The PDK used here is ASAP7 with modified .lib files: the timing, capacitance and power values were changed, while the .lef, .gds and wire RC files are unchanged. All results below are for the modified .lib, and differ from what the original PDK gives.

===== config.mk =====
export PLATFORM = asap7
export DESIGN_NAME = pc_stack_fetch
export DESIGN_NICKNAME = d
export VERILOG_FILES = /design/src/rtl/pic_core_pkg.sv /design/src/rtl/hw_return_stack.sv /design/src/rtl/pc_stack_fetch.sv
export SDC_FILE = /design/constraint.sdc
export NUM_CORES = 1
export LEC_CHECK = 0
export BC_NLDM_LIB_FILES = /design/modified/asap7sc7p5t_AO_RVT_FF_nldm_211120.lib /design/modified/asap7sc7p5t_INVBUF_RVT_FF_nldm_220122.lib /design/modified/asap7sc7p5t_OA_RVT_FF_nldm_211120.lib /design/modified/asap7sc7p5t_SIMPLE_RVT_FF_nldm_211120.lib /design/modified/asap7sc7p5t_SEQ_RVT_FF_nldm_220123.lib
export BUFFER_PORTS_ARGS = -buffer_cell BUFx2_ASAP7_75t_R
export CORE_ASPECT_RATIO = 0.9
export CORE_MARGIN = 1
export CORE_UTILIZATION = 45
export CORNER = BC
export CTS_BUF_LIST = BUFx4_ASAP7_75t_R BUFx8_ASAP7_75t_R
export DETAILED_ROUTE_END_ITERATION = 10
export SYNTH_ARGS = -nofsm -noshare
export SYNTH_HDL_FRONTEND = slang
export SYNTH_SLANG_ARGS = --single-unit

===== constraint.sdc =====
# times in ps, capacitances in fF
create_clock -name clk -period 362 [get_ports clk]
set_input_delay 72.4 -clock clk [delete_from_list [all_inputs] [get_ports clk]]
set_output_delay 72.4 -clock clk [all_outputs]
set_load 2 [all_outputs]

===== src/rtl/pic_core_pkg.sv =====
// rtl/pic_core_pkg.sv - shared defaults, NOP encoding and stack op codes for the PIC-style core
// Purpose : constants shared by pc_stack_fetch and hw_return_stack.
// Contents: PC_W_DEF, INSTR_W_DEF, STACK_DEPTH_DEF, NOP_WORD, stk_op_e.
package pic_core_pkg;

    localparam int PC_W_DEF        = 11;
    localparam int INSTR_W_DEF     = 14;
    localparam int STACK_DEPTH_DEF = 8;

    // Instruction register contents used when the pipeline is flushed.
    localparam logic [INSTR_W_DEF-1:0] NOP_WORD = '0;

    typedef enum logic [1:0] {
        STK_NONE = 2'd0,
        STK_PUSH = 2'd1,
        STK_POP  = 2'd2
    } stk_op_e;

endpackage


===== src/rtl/hw_return_stack.sv =====
// rtl/hw_return_stack.sv - circular hardware return-address stack
// Purpose : return stack with wrapping pointer; the entry below the pointer is
//           presented combinationally so a pop can steer next_pc in the same cycle.
// Ports   : clk, rst_n (async, active-low), en (update enable), op (stk_op_e code),
//           wdata (address to push), top (entry a pop would return).
//           With PC_STACK_FETCH_STKERR_EN: stk_ovf, stk_unf sticky error flags.
module hw_return_stack
    import pic_core_pkg::*;
#(
    parameter int PC_W        = PC_W_DEF,
    parameter int STACK_DEPTH = STACK_DEPTH_DEF
) (
    input  logic            clk,
    input  logic            rst_n,
    input  logic            en,
    input  logic [1:0]      op,
    input  logic [PC_W-1:0] wdata,
    output logic [PC_W-1:0] top
`ifdef PC_STACK_FETCH_STKERR_EN
    ,
    output logic            stk_ovf,
    output logic            stk_unf
`endif
);

    localparam int SP_W = (STACK_DEPTH > 1) ? $clog2(STACK_DEPTH) : 1;

    logic [SP_W-1:0] sp;
    logic [SP_W-1:0] sp_dec;
    logic [PC_W-1:0] mem [STACK_DEPTH];

    // Pointer wraps naturally because STACK_DEPTH is a power of two.
    assign sp_dec = sp - SP_W'(1);
    assign top    = mem[sp_dec];

    always_ff @(posedge clk or negedge rst_n) begin
        if (!rst_n) begin
            sp <= '0;
            for (int i = 0; i < STACK_DEPTH; i++) begin
                mem[i] <= '0;
            end
        end else if (en) begin
            if (op == STK_POP) begin
                sp <= sp_dec;
            end else if (op == STK_PUSH) begin
                mem[sp] <= wdata;
                sp      <= sp + SP_W'(1);
            end
        end
    end

`ifdef PC_STACK_FETCH_STKERR_EN
    localparam int CNT_W = $clog2(STACK_DEPTH + 1);

    // Occupancy saturates at both ends; the pointer itself keeps wrapping.
    logic [CNT_W-1:0] cnt;

    always_ff @(posedge clk or negedge rst_n) begin
        if (!rst_n) begin
            cnt     <= '0;
            stk_ovf <= 1'b0;
            stk_unf <= 1'b0;
        end else if (en) begin
            if (op == STK_POP) begin
                if (cnt == '0) begin
                    stk_unf <= 1'b1;
                end else begin
                    cnt <= cnt - CNT_W'(1);
                end
            end else if (op == STK_PUSH) begin
                if (cnt == CNT_W'(STACK_DEPTH)) begin
                    stk_ovf <= 1'b1;
                end else begin
                    cnt <= cnt + CNT_W'(1);
                end
            end
        end
    end
`endif

endmodule


===== src/rtl/pc_stack_fetch.sv =====
// rtl/pc_stack_fetch.sv - program counter, instruction register and return-stack fetch unit
// Purpose : drives the ROM address from the PC, registers the returned word into IR
//           (one-cycle fetch latency), and handles jump/call/return/skip flushes.
// Ports   : clk, rst_n (async, active-low), Rom_addr_out, Rom_data_in, stall, jump,
//           jmp_addr, push, pop, skip, ir_out, ir_valid.
// Option  : define PC_STACK_FETCH_STKERR_EN to add stk_ovf / stk_unf outputs.
module pc_stack_fetch
    import pic_core_pkg::*;
#(
    parameter int PC_W        = PC_W_DEF,
    parameter int INSTR_W     = INSTR_W_DEF,
    parameter int STACK_DEPTH = STACK_DEPTH_DEF
) (
    input  logic               clk,
    input  logic               rst_n,
    output logic [PC_W-1:0]    Rom_addr_out,
    input  logic [INSTR_W-1:0] Rom_data_in,
    input  logic               stall,
    input  logic               jump,
    input  logic [PC_W-1:0]    jmp_addr,
    input  logic               push,
    input  logic               pop,
    input  logic               skip,
    output logic [INSTR_W-1:0] ir_out,
    output logic               ir_valid
`ifdef PC_STACK_FETCH_STKERR_EN
    ,
    output logic               stk_ovf,
    output logic               stk_unf
`endif
);

    logic [PC_W-1:0]    pc;
    logic [PC_W-1:0]    next_pc;
    logic [PC_W-1:0]    stack_top;
    logic [INSTR_W-1:0] ir;
    logic               valid;
    logic               flush;
    logic [1:0]         stk_op;

    // Pop wins over push so a simultaneous request behaves as a plain return.
    assign stk_op = pop  ? STK_POP :
                    push ? STK_PUSH : STK_NONE;

    assign flush   = jump | pop | skip;
    assign next_pc = pop  ? stack_top :
                     jump ? jmp_addr  : pc + PC_W'(1);

    always_ff @(posedge clk or negedge rst_n) begin
        if (!rst_n) begin
            pc    <= '0;
            ir    <= INSTR_W'(NOP_WORD);
            valid <= 1'b0;
        end else if (!stall) begin
            pc    <= next_pc;
            ir    <= flush ? INSTR_W'(NOP_WORD) : Rom_data_in;
            valid <= ~flush;
        end
    end

    // The stack stores the current PC, which already points past the CALL.
    hw_return_stack #(
        .PC_W        (PC_W),
        .STACK_DEPTH (STACK_DEPTH)
    ) u_stack (
        .clk   (clk),
        .rst_n (rst_n),
        .en    (~stall),
        .op    (stk_op),
        .wdata (pc),
        .top   (stack_top)
`ifdef PC_STACK_FETCH_STKERR_EN
        ,
        .stk_ovf (stk_ovf),
        .stk_unf (stk_unf)
`endif
    );

    assign Rom_addr_out = pc;
    assign ir_out       = ir;
    assign ir_valid     = valid;

endmodule


===== asap7_excerpts/config.mk =====
# Some lines of asap7/config.mk
# A value set with ?= is a default, which the design's own settings replace.
export DONT_USE_CELLS          = *x1p*_ASAP7* *xp*_ASAP7*
export DONT_USE_CELLS          += SDF* ICG*
export PLACE_DENSITY ?= 0.60
export MIN_ROUTING_LAYER       ?= M2
export MIN_CLK_ROUTING_LAYER   ?= M4
export MAX_ROUTING_LAYER       ?= M7

===== asap7_excerpts/tech.lef =====
# Some lines of asap7/lef/asap7_tech_1x_201209.lef
LAYER M2
  TYPE ROUTING ;
  DIRECTION HORIZONTAL ;
  WIDTH 0.018 ;
  PITCH 0.045 0.036 ;
END M2
LAYER M3
  TYPE ROUTING ;
  DIRECTION VERTICAL ;
  PITCH 0.036 ;
  WIDTH 0.018 ;
END M3
LAYER M4
  TYPE ROUTING ;
  DIRECTION HORIZONTAL ;
  PITCH 0.048 ;
  WIDTH 0.024 ;
END M4
LAYER M5
  TYPE ROUTING ;
  DIRECTION VERTICAL ;
  PITCH 0.048 ;
  WIDTH 0.024 ;
END M5
LAYER M6
  TYPE ROUTING ;
  DIRECTION HORIZONTAL ;
  PITCH 0.064 ;
  WIDTH 0.032 ;
END M6
LAYER M7
  TYPE ROUTING ;
  DIRECTION VERTICAL ;
  PITCH 0.064 ;
  WIDTH 0.032 ;
  TYPE ROUTING ;
  DIRECTION VERTICAL ;
END M7
# Some lines of asap7/lef/asap7sc7p5t_28_R_1x_220121a.lef
SITE asap7sc7p5t
  CLASS CORE ;
  SIZE 0.054 BY 0.270 ;
END asap7sc7p5t

===== asap7_excerpts/setRC.tcl =====
# Some lines of asap7/setRC.tcl
# kohm/um and fF/um, for estimates until the routed wires are extracted.
set_layer_rc -layer M2 -resistance 4.62311E-02 -capacitance 1.84542E-01
set_layer_rc -layer M3 -resistance 3.63251E-02 -capacitance 1.53955E-01
set_layer_rc -layer M4 -resistance 2.03083E-02 -capacitance 1.89434E-01
set_layer_rc -layer M5 -resistance 1.93005E-02 -capacitance 1.71593E-01
set_layer_rc -layer M6 -resistance 1.18619E-02 -capacitance 1.76146E-01
set_layer_rc -layer M7 -resistance 1.25311E-02 -capacitance 1.47030E-01
set_wire_rc -signal -resistance 3.23151E-02 -capacitance 1.73323E-01
set_wire_rc -clock -resistance 5.13971E-02 -capacitance 1.44549E-01

===== asap7_excerpts/modified/cells.lib =====
/* Modified .lib (not the original ASAP7 values) */
/* An excerpt, not the whole library; the values are the modified ones that the flow read. It holds,
   for a selection of cell families, the type with the most total area after synthesis of the first
   run. It also covers part of the worst setup path after layout of the first run. Some of that
   path's arcs have their delay table, with only the index points near the path's slews and loads.
   Further tables are examples, with their first few index points only. Units and nominal
   conditions, the same in each file, are given once. Other cells, attributes and tables are
   omitted. */
/* /design/modified/asap7sc7p5t_AO_RVT_FF_nldm_211120.lib (modified) */
library (asap7sc7p5t_AO_RVT_FF_nldm_211120) {
  delay_model : table_lookup;
  capacitive_load_unit (1,ff);
  leakage_power_unit : "1pW";
  time_unit : "1ps";
  voltage_unit : "1V";
  nom_voltage : 0.77;
  lu_table_template (delay_template_7x7_x1) {
    variable_1 : input_net_transition;
    variable_2 : total_output_net_capacitance;
  }
  cell (AO21x1_ASAP7_75t_R) {
    area : 0.08748;
    leakage_power () {
      value : 63.1516;
    }
    pin (Y) {
      direction : output;
      function : "(A1 * A2) + (B)";
      timing () {
        related_pin : "A1";
        timing_sense : positive_unate;
        timing_type : combinational;
        cell_rise (delay_template_7x7_x1) {
          index_1 ("5, 10");
          index_2 ("0.72, 1.44");
          values ( \
            "19.3196, 22.8837", \
            "20.6953, 24.2651" \
          );
        }
      }
    }
    pin (A1) {
      direction : input;
      capacitance : 0.725409;
    }
    pin (A2) {
      direction : input;
      capacitance : 0.741982;
    }
    pin (B) {
      direction : input;
      capacitance : 0.742322;
    }
  }
}
/* /design/modified/asap7sc7p5t_INVBUF_RVT_FF_nldm_220122.lib (modified) */
library (asap7sc7p5t_INVBUF_RVT_FF_nldm_211120) {
  lu_table_template (delay_template_7x7_x1) {
    variable_1 : input_net_transition;
    variable_2 : total_output_net_capacitance;
  }
  cell (BUFx2_ASAP7_75t_R) {
    area : 0.0729;
    leakage_power () {
      value : 74.8016;
    }
    pin (Y) {
      direction : output;
      function : "A";
      timing () {
        related_pin : "A";
        timing_sense : positive_unate;
        timing_type : combinational;
        cell_rise (delay_template_7x7_x1) {
          index_1 ("40, 80");
          index_2 ("1.44, 2.88");
          values ( \
            "23.7322, 26.4298", \
            "29.1884, 32.0357" \
          );
        }
      }
    }
    pin (A) {
      direction : input;
      capacitance : 0.559731;
    }
  }
  cell (INVx1_ASAP7_75t_R) {
    area : 0.04374;
    leakage_power () {
      value : 31.6377;
    }
    pin (Y) {
      direction : output;
      function : "!A";
      timing () {
        related_pin : "A";
        timing_sense : negative_unate;
        timing_type : combinational;
        cell_rise (delay_template_7x7_x1) {
          index_1 ("80, 160");
          index_2 ("2.88, 5.76, 11.52");
          values ( \
            "37.8079, 53.9763, 78.1985", \
            "51.1669, 73.2285, 105.582" \
          );
        }
      }
    }
    pin (A) {
      direction : input;
      capacitance : 0.587996;
    }
  }
}
/* /design/modified/asap7sc7p5t_OA_RVT_FF_nldm_211120.lib (modified) */
library (asap7sc7p5t_OA_RVT_FF_nldm_211120) {
  lu_table_template (delay_template_7x7_x1) {
    variable_1 : input_net_transition;
    variable_2 : total_output_net_capacitance;
  }
  power_lut_template (power_template_7x7_x1) {
    variable_1 : input_transition_time;
    variable_2 : total_output_net_capacitance;
  }
  cell (OA21x2_ASAP7_75t_R) {
    area : 0.10206;
    leakage_power () {
      value : 125.497;
    }
    pin (Y) {
      direction : output;
      function : "(A1 * B) + (A2 * B)";
      timing () {
        related_pin : "A1";
        timing_sense : positive_unate;
        timing_type : combinational;
        cell_rise (delay_template_7x7_x1) {
          index_1 ("5, 10");
          index_2 ("1.44, 2.88");
          values ( \
            "25.7216, 29.8833", \
            "28.125, 32.2877" \
          );
        }
      }
      internal_power () {
        related_pin : "B";
        when : "(!A1 * A2)";
        rise_power (power_template_7x7_x1) {
          index_1 ("5, 10, 20");
          index_2 ("1.44, 2.88");
          values ( \
            "0.161403, 0.168872", \
            "0.157017, 0.163991", \
            "0.153482, 0.158472" \
          );
        }
      }
    }
    pin (A1) {
      direction : input;
      capacitance : 0.649275;
    }
    pin (A2) {
      direction : input;
      capacitance : 0.680915;
    }
    pin (B) {
      direction : input;
      capacitance : 0.668137;
    }
  }
}
/* /design/modified/asap7sc7p5t_SIMPLE_RVT_FF_nldm_211120.lib (modified) */
library (asap7sc7p5t_SIMPLE_RVT_FF_nldm_250407) {
  lu_table_template (delay_template_7x7) {
    variable_1 : input_net_transition;
    variable_2 : total_output_net_capacitance;
  }
  power_lut_template (power_template_7x7) {
    variable_1 : input_transition_time;
    variable_2 : total_output_net_capacitance;
  }
  cell (AND2x2_ASAP7_75t_R) {
    area : 0.08748;
    cell_leakage_power : 112.409;
    leakage_power () {
      value : 112.409;
    }
    pin (Y) {
      direction : output;
      function : "(A * B)";
      timing () {
        related_pin : "A";
        timing_sense : positive_unate;
        timing_type : combinational;
        cell_rise (delay_template_7x7) {
          index_1 ("5, 10, 20");
          index_2 ("1.44, 2.88, 5.76");
          values ( \
            "14.953, 17.5134, 21.9301", \
            "15.9511, 18.509, 22.9199", \
            "17.7323, 20.3038, 24.7278" \
          );
        }
      }
    }
    pin (A) {
      direction : input;
      capacitance : 0.508974;
    }
    pin (B) {
      direction : input;
      capacitance : 0.51931;
    }
  }
  cell (NAND2x1_ASAP7_75t_R) {
    area : 0.08748;
    cell_leakage_power : 115.376;
    leakage_power () {
      value : 115.376;
    }
    pin (Y) {
      direction : output;
      function : "(!A) + (!B)";
      timing () {
        related_pin : "A";
        timing_sense : negative_unate;
        timing_type : combinational;
        cell_rise (delay_template_7x7) {
          index_1 ("5, 10");
          index_2 ("0.72, 1.44, 2.88");
          values ( \
            "8.68553, 10.9281, 15.2872", \
            "10.5213, 12.7772, 17.166" \
          );
        }
      }
      internal_power () {
        related_pin : "B";
        rise_power (power_template_7x7) {
          index_1 ("5, 10, 20");
          index_2 ("0.72, 1.44, 2.88");
          values ( \
            "0.189064, 0.206708, 0.222852", \
            "0.172438, 0.187746, 0.205551", \
            "0.16656, 0.175718, 0.188003" \
          );
        }
      }
    }
    pin (A) {
      direction : input;
      capacitance : 0.884764;
    }
    pin (B) {
      direction : input;
      capacitance : 0.886051;
    }
  }
  cell (NOR2x1_ASAP7_75t_R) {
    area : 0.08748;
    cell_leakage_power : 41.2856;
    leakage_power () {
      value : 41.2856;
    }
    pin (Y) {
      direction : output;
      function : "(!A * !B)";
      timing () {
        related_pin : "A";
        timing_sense : negative_unate;
        timing_type : combinational;
        cell_rise (delay_template_7x7) {
          index_1 ("5, 10, 20");
          index_2 ("0.72, 1.44");
          values ( \
            "8.03138, 10.2675", \
            "9.47399, 11.7814", \
            "11.3325, 14.0836" \
          );
        }
      }
    }
    pin (A) {
      direction : input;
      capacitance : 0.99139;
    }
    pin (B) {
      direction : input;
      capacitance : 1.00481;
    }
  }
  cell (OR2x2_ASAP7_75t_R) {
    area : 0.08748;
    cell_leakage_power : 86.5072;
    leakage_power () {
      value : 86.5072;
    }
    pin (Y) {
      direction : output;
      function : "(A) + (B)";
      timing () {
        related_pin : "A";
        timing_sense : positive_unate;
        timing_type : combinational;
        cell_rise (delay_template_7x7) {
          index_1 ("5, 10, 20");
          index_2 ("1.44, 2.88");
          values ( \
            "13.998, 16.3062", \
            "15.5275, 17.8297", \
            "18.4102, 20.7123" \
          );
        }
      }
    }
    pin (A) {
      direction : input;
      capacitance : 0.643013;
    }
    pin (B) {
      direction : input;
      capacitance : 0.640687;
    }
  }
  cell (TIEHIx1_ASAP7_75t_R) {
    area : 0.04374;
    cell_leakage_power : 1.34051;
    leakage_power () {
      value : 1.34051;
    }
    pin (H) {
      direction : output;
      function : "1";
    }
  }
  cell (XNOR2x2_ASAP7_75t_R) {
    area : 0.16038;
    cell_leakage_power : 149.734;
    leakage_power () {
      value : 149.734;
    }
    pin (Y) {
      direction : output;
      function : "(A * B) + (!A * !B)";
      timing () {
        related_pin : "A";
        timing_sense : non_unate;
        timing_type : combinational;
        cell_rise (delay_template_7x7) {
          index_1 ("5, 10, 20");
          index_2 ("1.44, 2.88");
          values ( \
            "25.7118, 28.5233", \
            "27.1445, 29.9627", \
            "29.652, 32.4667" \
          );
        }
      }
    }
    pin (A) {
      direction : input;
      capacitance : 1.14717;
    }
    pin (B) {
      direction : input;
      capacitance : 1.0752;
    }
  }
}
/* /design/modified/asap7sc7p5t_SEQ_RVT_FF_nldm_220123.lib (modified) */
library (asap7sc7p5t_SEQ_RVT_FF_nldm_220123) {
  lu_table_template (delay_template_7x7) {
    variable_1 : input_net_transition;
    variable_2 : total_output_net_capacitance;
  }
  power_lut_template (passive_power_template_7x1) {
    variable_1 : input_transition_time;
  }
  cell (DFFASRHQNx1_ASAP7_75t_R) {
    area : 0.37908;
    leakage_power () {
      value : 184.951;
    }
    pin (QN) {
      direction : output;
      function : "IQN";
      timing () {
        related_pin : "CLK";
        timing_sense : non_unate;
        timing_type : rising_edge;
        cell_fall (delay_template_7x7) {
          index_1 ("5, 10, 20, 40");
          index_2 ("5.76, 11.52, 23.04");
          values ( \
            "78.9459, 100.696, 139.522", \
            "81.0949, 102.844, 141.637", \
            "85.022, 106.767, 145.552", \
            "90.8256, 112.584, 151.417" \
          );
        }
      }
    }
    pin (CLK) {
      direction : input;
      capacitance : 0.613845;
      internal_power () {
        when : "(!D * !RESETN * !SETN * !QN)";
        rise_power (passive_power_template_7x1) {
          index_1 ("5, 10");
          values ( \
            "0.23415, 0.230762" \
          );
        }
      }
    }
    pin (D) {
      direction : input;
      capacitance : 0.760583;
    }
    pin (RESETN) {
      direction : input;
      capacitance : 0.979549;
    }
    pin (SETN) {
      direction : input;
      capacitance : 1.42064;
    }
    ff (IQN,IQNN) {
      clear : "!SETN";
      clocked_on : "CLK";
      next_state : "!D";
      preset : "!RESETN";
    }
  }
}

The following results are with the modified .lib, not the original.
# Use of the excerpt's cells after synthesis of the first run
# synth_cell_usage
lib_cell,n,area_um2
DFFASRHQNx1,117,44.352
NAND2x1,111,9.710
OA21x2,87,8.879
BUFx2,41,2.989
AO21x1,34,2.974
INVx1,65,2.843
AND2x2,18,1.575
XNOR2x2,8,1.283
OR2x2,12,1.050
NOR2x1,9,0.787
TIEHIx1,1,0.044
other types (19),134,15.674
total,637,92.160

# Cell delays on the worst setup path of the routed design of the first run
# With extracted wires. A load is pins plus wire; the timer also models wire resistance, so a delay can differ from the table's value at that load.
# layout_path_start
kind,reg-to-output
launch_clock_arrival_ps,66.1
# layout_path_arcs
lib_cell,arc,edge_in_out,input_wire_delay_ps,input_transition_ps,fanout,output_load_fF,arc_delay_ps
DFFASRHQNx1,CLK -> QN,rise -> fall,0.0,13.9,9,9.30,94.6
INVx1,A -> Y,fall -> rise,1.2,85.8,7,5.97,56.0
BUFx2,A -> Y,rise -> rise,0.2,71.7,1,2.21,29.5
# layout_capture
arrival_ps,247.9
required_time_ps,289.6
setup_slack_ps,41.7

The following results are with the modified .lib, not the original.
==> impl_results.md, run 1 <==
- Status: completed
- Max Clk Rate: 3120 MHz
- Fin Hold WS: 11.7 ps
- Worst setup EP type: output pin
- Final min period: 320 ps
- HPWL after DPL: 1.47 mm
- Top-Level Pins: 58
- P_leak: 56.2 nW
- Drt pass-1 iters: 4
- Post-Syn Area: 92.2 sq um
- Compound-Gate Fraction of Synth Area: 0.252
- RSZ-0062 raised after global routing: false
- Initial core utilization: 0.464
- Tot Pwr: 2.11 mW
- Final nets: 832
- DRT antenna net count: 0
- M4 wire len: 234 um
- Post-CTS Setup Inserts: 0
- DRT M2 WL: 852 um
- Post-Route WL: 2.12 mm
- Period utilisation layout: 0.885
- PortBufs: 57
- P per Cell Area: 19,900 nW/um^2
- Setup CP Type: reg -> out
- Worst slew margin: 0.516
- Critical path peak fanout: 9
- Most frequent cells in the layout: DFFASRHQNx1, TIEHIx1, NAND2x1
- Setup crit start kind: flop
- CTS buffer count: 17
- DRT iter0 DRCs: 170
- Seq/Total Area, Yosys: 0.481
- CTS tree: built
- Post-CTS Hold Fix Bufs: 0
- CTS clk-pin slew, worst paths: 14 ps
- Final setup viols: 0
- Max Cap Viol: 0
- Share of layout cells above drive strength 1: 0.347
- Die ar.: 266 sq um
- Largest net degree at the start of global routing: 43
- Die W: 17.1 um
- Die Height: 15.6 um
- Warnings from Yosys: 1
- Via count: 6,527
- Drc violations: 0
- Slew @ Worst Pin: 155 ps
- Slew Viols, Final: 0
- GRT Total Usage: 0.100
- Row count: 49
- First-pass GRT wire length: 3.31 mm
- Skew final: 6.42 ps
- Final Hold Fails: 0
- Root buffer cell: BUFx4
- Largest family of logic cells by synthesized area: compound AO/OA/AOI/OAI gates
- R2R cell count: 5
- Area Growth Syn to Fin: 15.3%
- Final worst slack: 41.7 ps
- Clock sinks: 117
- Placeable Area: 199 sq um
- Clock Latency Late Sink: 69 ps
- GPL Wtd Cong: 0.553
- Synth Register Bits: 117
- Simple logic cell fraction of the synthesized area: 0.174
- Pre-CTS WS: 57.8 ps
- Crit path arrival time: 248 ps
- Antenna cells: 0
- Clock Path Buffers: 2
- GR Overflow Total: 0
- Setup TNS: 0 ps
- Synth Area per Inst: 0.145 sq um
- XOR/XNOR Fraction of Synth Area: 0.0157
- M3 WL post-DR: 985 um
- Via/cell ratio: 7.17
- Post-CTS resize count: 0
- H-tree depth: 4
- Layout fillers: 1,099
- Adder-cell share of the synthesized area: 0
- Routed WL per cell: 2.33 um
- Maximum VDD drop: 0.00458 V
- Yosys cell types: 30
- HP Class: in -> async
- Vias in the first global route: 5,857
- Mapped Cells: 637
- CP required: 290 ps
==> logic make-up after synthesis <==
family	after synthesis
buffers and inverters	117
other	1
DFF	117
and+or+nand+nor	180
AOI/OAI and AO/OA	213
xor gates and xnor gates	9
==> final timing paths <==
path,start,slack [ps],to
setup / recovery,Rom_addr_out[1],42,Rom_addr_out[1]
hold reg to reg,u_stack.mem[72],60,u_stack.mem[72]
hold / removal,rst_n,12,u_stack.mem[0]
max in group asynchronous,rst_n,244,u_stack.mem[62]
setup reg to reg,u_stack.sp[0],52,Rom_addr_out[2]
min in group clk,Rom_data_in[8],23,ir_out[8]
==> cell usage after synthesis (all sizes together) <==
cell type  instances  share of area
AND2              18          0.017
OR3                7         0.0066
BUF               50          0.044
XNOR2              8          0.014
OR2               12          0.011
AO22              14          0.020
AO222              2         0.0038
NOR2               9         0.0085
AOI21             10          0.013
OAI21             16          0.020
INV               67          0.032
OA22               7          0.011
DFFASRHQN        117           0.48
AND3              14          0.013
NAND2            111           0.11
TIEHI              1        0.00047
XOR2               1         0.0017
OR5                1         0.0013
NAND3              2         0.0035
AO21              36          0.034
AO221              6         0.0095
OR4                6         0.0066
OA211             35          0.044
OA21              87          0.096
==> cell type report <==
cell class / instances / area, sq um / share of cell area
sequential: 117 / 44.4 / 0.418
multi-input combinational: 402 / 40.7 / 0.383
timing repair buffer: 78 / 6.30 / 0.0593
tie: 117 / 5.12 / 0.0482
inverter: 67 / 2.96 / 0.0279
clock buffer: 17 / 2.90 / 0.0273
tap: 98 / 2.86 / 0.0269
clock inverter: 14 / 1.04 / 0.00974
==> routing by layer <==
layer,GRT usage,up-vias,share of wire
M1,-,2337,-
M2,0.254,3723,0.40
M3,0.184,413,0.46
M4,0.0319,54,0.11
M5,0.0242,0,0.023
M6,0,0,0
M7,0,-,0
==> metrics by stage <==
step	cell area, sq um	utilization	instances
final	106	0.535	910
after global placement	102	0.515	879
after global routing	106	0.535	910
after floorplan	97.2	-	753
after detailed placement	102	0.515	879
after CTS	106	0.535	910
==> worst max-delay path: stages, from the launching register on <==
cell         delay (ps)
DFFASRHQNx1          95
INVx1                56
BUFx2                29
==> report_power, final <==
part	switching, mW	total, mW	leakage (nW)	internal, mW
logic	0.572	1.01	39.8	0.442
registers	0.175	0.714	13.6	0.539
clock network	0.222	0.381	2.84	0.159
==> sequential cells by signal, summed over array words and instances (netlist names) <==
register,flops
ir_valid,1
Rom_addr_out,11
u_stack.sp,3
u_stack.mem,88
ir_out,14
Power figures use the tool's default switching activity.
==> run 2, diff against run 1 <==
ABC_AREA = 1   (was default)
The following results are with the modified .lib, not the original.
==> impl_results.md, run 2 <==
- Async SR Flop Fraction: 1.00 (unchanged)
- Buf/Inv on CP: 2 (unchanged)
- Clock Latency Late Sink: 67 ps (-2 ps)
- Dpl cell area: 108 sq um (+5.9%)
- Area Growth Syn to Fin: 13.3%
- Drt pass-1 iters: 3 (-1)
- Max Cap Viol: 0 (unchanged)
- Final Hold Fails: 0 (unchanged)
- Synth Register Bits: 117 (unchanged)
- Seq/Total Area, Yosys: 0.447 (-0.0338)
- Post-Syn Area: 99.1 sq um (+7.5%)
- Most frequent cell after synthesis: NOR2x1
- GPL Wtd Cong: 0.560 (+1.3%)
- Max reg flops: 88 (unchanged)
- Launch point of the critical path: u_stack.sp[0]
- Slowest stage delay, CP: 99 ps (+5 ps)
- Synth top area share: 0.447 (-0.0338)
- Post-Route WL: 2.04 mm (-4.0%)
- Post-layout util: 0.523 (-0.0123)
- Setup TNS: 0 ps (unchanged)
- Post-CTS Setup Inserts: 0 (unchanged)
- Critical path peak fanout: 22 (+13)
- Worst R2R Start: u_stack.sp[0]
- GR Overflow Total: 0 (unchanged)
- Tot Pwr: 2.31 mW (+9.3%)
- Warnings from Yosys: 1 (unchanged)
- Vias in the first global route: 6,064 (+3.5%)
- Clock sinks: 117 (unchanged)
- Slew @ Worst Pin: 171 ps (+16.0 ps)
- Crit path arrival time: 385 ps (+137 ps)
- DRT iter0 DRCs: 140 (-18%)
- HPWL after DPL: 1.41 mm (-4.3%)
- Die ar.: 284 sq um (+6.6%)
- P_leak: 59.4 nW (+5.6%)
- H-tree depth: 4 (unchanged)
- Setup CP Type: reg -> reg
- Non-filler cells, final: 1,007 (+11%)
- Post-synth top cells: NOR2x1, NAND2x1, DFFASRHQNx1
- CTS tree: built
- Maximum VDD drop: 0.00518 V (+13%)
- Via/cell ratio: 6.49 (-9.5%)
- Row count: 51 (+4.1%)
- DP Cell Count: 976 (+11%)
- Routed WL per cell: 2.02 um (-13%)
- CP cell instances: INVx2 -> NAND2x2 -> INVx1 -> AND3x2 -> AO21x1
- Placeable Area: 215 sq um (+8.2%)
- Final setup viols: 0 (unchanged)
- Pre-CTS WS: 17.1 ps (-40.6 ps)
- DRT antenna net count: 0 (unchanged)
- Setup crit start kind: flop
- Period utilisation layout: 0.936 (+0.0516)
- Via count: 6,535 (+0.12%)
- CP max-delay cell: DFFASRHQNx1
- Area leader, netlist: DFFASRHQNx1
- Share of layout cells above drive strength 1: 0.198 (-0.150)
- Final min period: 339 ps (+18.7 ps)
- Most common cell after layout, fill and taps aside: NOR2x1
- Initial core utilization: 0.461 (-0.00280)
- Yosys cell types: 31 (+3.3%)
- Post-route design area: 112 sq um (+5.7%)
- Status: completed
- Most frequent cells in the layout: NOR2x1, NAND2x1, DFFASRHQNx1, TIEHIx1, AO21x1
- GRT Total Usage: 0.0904 (-0.00964)
- Final worst slack: 23.0 ps (-18.7 ps)
- Skew final: 4.77 ps (-1.66 ps)
- Max Clk Rate: 2950 MHz (-5.5%)
- RSZ-0062 raised after global routing: false
- Top reg by flops: u_stack.mem
- Fin Hold WS: 9.28 ps (-2.39 ps)
- Antenna cells: 0 (unchanged)
- Worst setup EP type: flop
- Worst slew margin: 0.466 (-0.0500)
- Synth area leaders: DFFASRHQNx1, NOR2x1, NAND2x1
- Top-Level Pins: 58 (unchanged)
- Root buffer cell: BUFx4
- CP required: 408 ps (+118 ps)
- CTS clk-pin slew, worst paths: 15 ps (about the same)
- Clock Path Buffers: 2 (unchanged)
- CTS buffer count: 17 (unchanged)
- P per Cell Area: 20,500 nW/um^2 (+3.4%)
- PortBufs: 57 (unchanged)
- First-pass GRT wire length: 3.23 mm (-2.3%)
- Synth Area per Inst: 0.136 sq um (-6.3%)
- Mapped Cells: 731 (+15%)
- Die W: 17.6 um (+3.3%)
- Drc violations: 0 (unchanged)
- Die Height: 16.1 um (+3.2%)
- Final nets: 925 (+11%)
- Largest net degree at the start of global routing: 46 (+7.0%)
- Slew Viols, Final: 0 (unchanged)
- Critical path's top delay family: flip-flops
- HP Class: in -> async
- Synth Flop Type: DFFASRHQNx1
run 2: changes by cell type in the layout (fill, tap and decap cells not counted), sizes merged, moves of 10 or more:
cell   previous run  this run
NOR2              9       170
OA21             87        26
AO21             36        78
OA211            35         0
OAI21            16         4
AND3             14        24
NAND2           111       121
NAND3             2        12
run 2: power by group:
part           switching, mW  internal [mW]
combinational          0.716          0.452
sequential             0.197          0.554
clock                  0.226          0.161
total                   1.14           1.17
run 2: path summary, 6_finish.rpt:
path                              endpoint  slack [ps]  cells after the start
setup / recovery           u_stack.mem[75]          23                      5
hold / removal             u_stack.mem[30]           9                      1
setup reg to reg           u_stack.mem[75]          23                      5
hold reg to reg            u_stack.mem[36]          72                      2
max in group asynchronous        ir_out[5]         235                      2
min in group clk                 ir_out[1]          21                      2
run 2: cell families (layout without fill, tap and decap cells):
kind of cell | count (synthesis) | after routing | synth area share
and+or+nand+nor | 361 | 361 | 0.336
AOI/OAI and AO/OA | 123 | 123 | 0.120
buffers and inverters | 118 | 176 | 0.0775
DFF | 117 | 117 | 0.447
xor gates and xnor gates | 11 | 11 | 0.0181
other | 1 | 117 | 0.000441
run 2: repair_timing:
action                                  in CTS  in global routing
gates resized for setup                      0                  1
endpoints found under the setup margin       0                  2
hold buffers                                 0                  0
run 2: area by class of cell:
cell class	instances	area, sq um
timing repair buffer	70	5.37
sequential	117	44.4
clock buffer	17	2.90
fill	1175	103
tap	102	2.97
clock inverter	14	1.08
multi-input combinational	495	47.0
tie	117	5.12
inverter	75	3.46
run 2: worst register-to-register path, stage by stage, from the launching register on:
cell	delay, ps
DFFASRHQNx1	99
INVx2	49
NAND2x2	42
INVx1	31
AND3x2	54
AO21x1	44
run 2: layer usage:
layer | vias up | routed length [um] | GRT usage
M1 | 2484 | - | -
M2 | 3632 | 873 | 0.235
M3 | 360 | 919 | 0.164
M4 | 59 | 185 | 0.0237
M5 | 0 | 58 | 0.0246
M6 | 0 | 0 | 0
M7 | - | 0 | 0
==> run 3, diff against run 2 <==
BUFFER_PORTS_ARGS = default   (was -buffer_cell BUFx2_ASAP7_75t_R)
CELL_PAD_IN_SITES_DETAIL_PLACEMENT = 0   (was default)
CELL_PAD_IN_SITES_GLOBAL_PLACEMENT = 2   (was default)
DONT_BUFFER_PORTS = 1   (was default)
PLACE_DENSITY_LB_ADDON = 0.1   (was default)
The following results are with the modified .lib, not the original.
==> impl_results.md, run 3 (synthesized netlist as in run 2, its figures left out) <==
- DRT iter0 DRCs: 104 (-26%)
- Fin Hold WS: -0.190 ps (-9.47 ps)
- Most common cell after layout, fill and taps aside: NOR2x1
- Dpl cell area: 104 sq um (-4.3%)
- Maximum VDD drop: 0.00537 V (+3.7%)
- Top reg by flops: u_stack.mem
- HP Class: in -> async
- Row count: 51 (unchanged)
- Slew Viols, Final: 46 (+46)
- Share of layout cells above drive strength 1: 0.141 (-0.0570)
- Skew final: 5.23 ps (+0.466 ps)
- Max Cap Viol: 0 (unchanged)
- P_leak: 56.9 nW (-4.2%)
- Period utilisation layout: 0.901 (-0.0349)
- Area Growth Syn to Fin: 9.84%
- Sequential cell area: 44.4 sq um (unchanged)
- Post-layout util: 0.507 (-0.0159)
- Final min period: 326 ps (-12.6 ps)
- CP required: 407 ps (about the same)
- Final Hold Fails: 1 (+1)
- WP depth: 6 (+1)
- PortBufs: 0 (-100%)
- Multi-input gate area: 47.0 sq um (about the same)
- Clock Latency Late Sink: 68 ps (about the same)
- Clock sinks: 117 (unchanged)
- Slew @ Worst Pin: 382 ps (+211 ps)
- M2 Use GR: 0.232 (-0.00329)
- Final setup viols: 0 (unchanged)
- CP Capture Point: u_stack.mem[79]
- Antenna cells: 0 (unchanged)
- Max reg flops: 88 (unchanged)
- Status: finished with violations
- P per Cell Area: 21,100 nW/um^2 (+2.9%)
- Max Clk Rate: 3060 MHz (+3.9%)
- GR Overflow Total: 0 (unchanged)
- GPL Wtd Cong: 0.556 (-0.84%)
- CTS tree: built
- Launch point of the critical path: u_stack.sp[1]
- Clock Path Buffers: 2 (unchanged)
- Drc violations: 0 (unchanged)
- Setup crit start kind: flop
- Drt pass-1 iters: 4 (+1)
- Pre-CTS WS: 43.5 ps (+26.3 ps)
- Failing checks: hold timing, slew limit
- Worst R2R End: u_stack.mem[79]
- Critical path's top delay family: simple AND/OR/NAND/NOR gates
- Most frequent cells in the layout: NOR2x1, NAND2x1, DFFASRHQNx1, TIEHIx1, AO21x1
- CP cell instances: NAND2x2 -> BUFx3 -> INVx1 -> AND3x2 -> NOR2x1 -> AO21x1
- M4 usage: 0.0287 (+0.00504)
- Layout fillers: 1,174 (-0.085%)
- Routed WL per cell: 2.10 um (+3.7%)
- Critical path peak fanout: 22 (unchanged)
- CTS buffer count: 17 (unchanged)
- H-tree depth: 4 (unchanged)
- First-pass GRT wire length: 3.06 mm (-5.4%)
- Buf/Inv on CP: 2 (unchanged)
- Final nets: 864 (-6.6%)
- Placeable Area: 215 sq um (unchanged)
- GRT Total Usage: 0.0866 (-0.00381)
- Post-Route WL: 1.99 mm (-2.5%)
- Via/cell ratio: 6.60 (+1.8%)
- Via count: 6,254 (-4.3%)
- Worst slew margin: -0.194 (-0.661)
- Slowest stage delay, CP: 98 ps (about the same)
- Initial core utilization: 0.461 (unchanged)
- Top-Level Pins: 58 (unchanged)
- Root buffer cell: BUFx4
- Post-route design area: 109 sq um (-3.1%)
- HPWL after DPL: 1.35 mm (-4.1%)
- Die ar.: 284 sq um (unchanged)
- DRT antenna net count: 0 (unchanged)
- Die Height: 16.1 um (unchanged)
- Most Crowded Layer GR: M2
- Final worst slack: 35.7 ps (+12.6 ps)
- Largest net degree at the start of global routing: 118 (+160%)
- M3 usage: 0.151 (-0.0127)
- CTS clk-pin slew, worst paths: 16 ps (about the same)
- RSZ-0062 raised after global routing: false
- CP max-delay cell: DFFASRHQNx1
- Setup TNS: 0 ps (unchanged)
- Setup CP Type: reg -> reg
- Die W: 17.6 um (unchanged)
- Worst setup EP type: flop
- Worst R2R Start: u_stack.sp[1]
- Vias in the first global route: 5,612 (-7.5%)
- R2R setup slack: 36 ps (+13 ps)
- Crit path arrival time: 372 ps (-13 ps)
- R2R cell count: 6 (+1)
-- run 3: power by group --
group	total [mW]	switching (mW)	internal, mW
combinational	1.15	0.719	0.432
sequential	0.742	0.186	0.556
clock	0.409	0.241	0.167
-- run 3: repair_timing --
action                    4_1_cts  5_1_grt
hold buffers                    1        0
hold endpoints to repair      117        0
setup buffers                   0        0
-- run 3: metal layers --
metal	vias to the layer above	routed length (um)
M7	-	0
M2	3564	917
M5	0	44
M1	2365	-
M6	0	0
M3	292	865
M4	33	159
-- run 3: area by class of cell --
cell class                 instances  share of cell area
clock buffer                      17              0.0267
clock inverter                    15              0.0198
inverter                          75              0.0317
multi-input combinational        495               0.432
sequential                       117               0.407
tap                              102              0.0273
tie                              117              0.0470
timing repair buffer               9             0.00804
-- run 3: worst min-delay path by stage --
stage / endpoint / start / cells past startpoint
6_report: u_stack.mem[40] / rst_n / 1
5_1_grt: Rom_addr_out[8] / stall / 2
4_1_cts: Rom_addr_out[8] / stall / 2
3_3_place_gp: ir_out[2] / rst_n / 0
2_1_floorplan: Rom_addr_out[0] / rst_n / 0
3_5_place_dp: u_stack.mem[42] / rst_n / 0
-- run 3: stage by stage --
stage	total power, mW	instances
6_report	2.30	947
5_1_grt	2.41	947
4_1_cts	2.31	947
3_5_place_dp	1.89	914
3_3_place_gp	1.88	914
2_1_floorplan	1.77	847
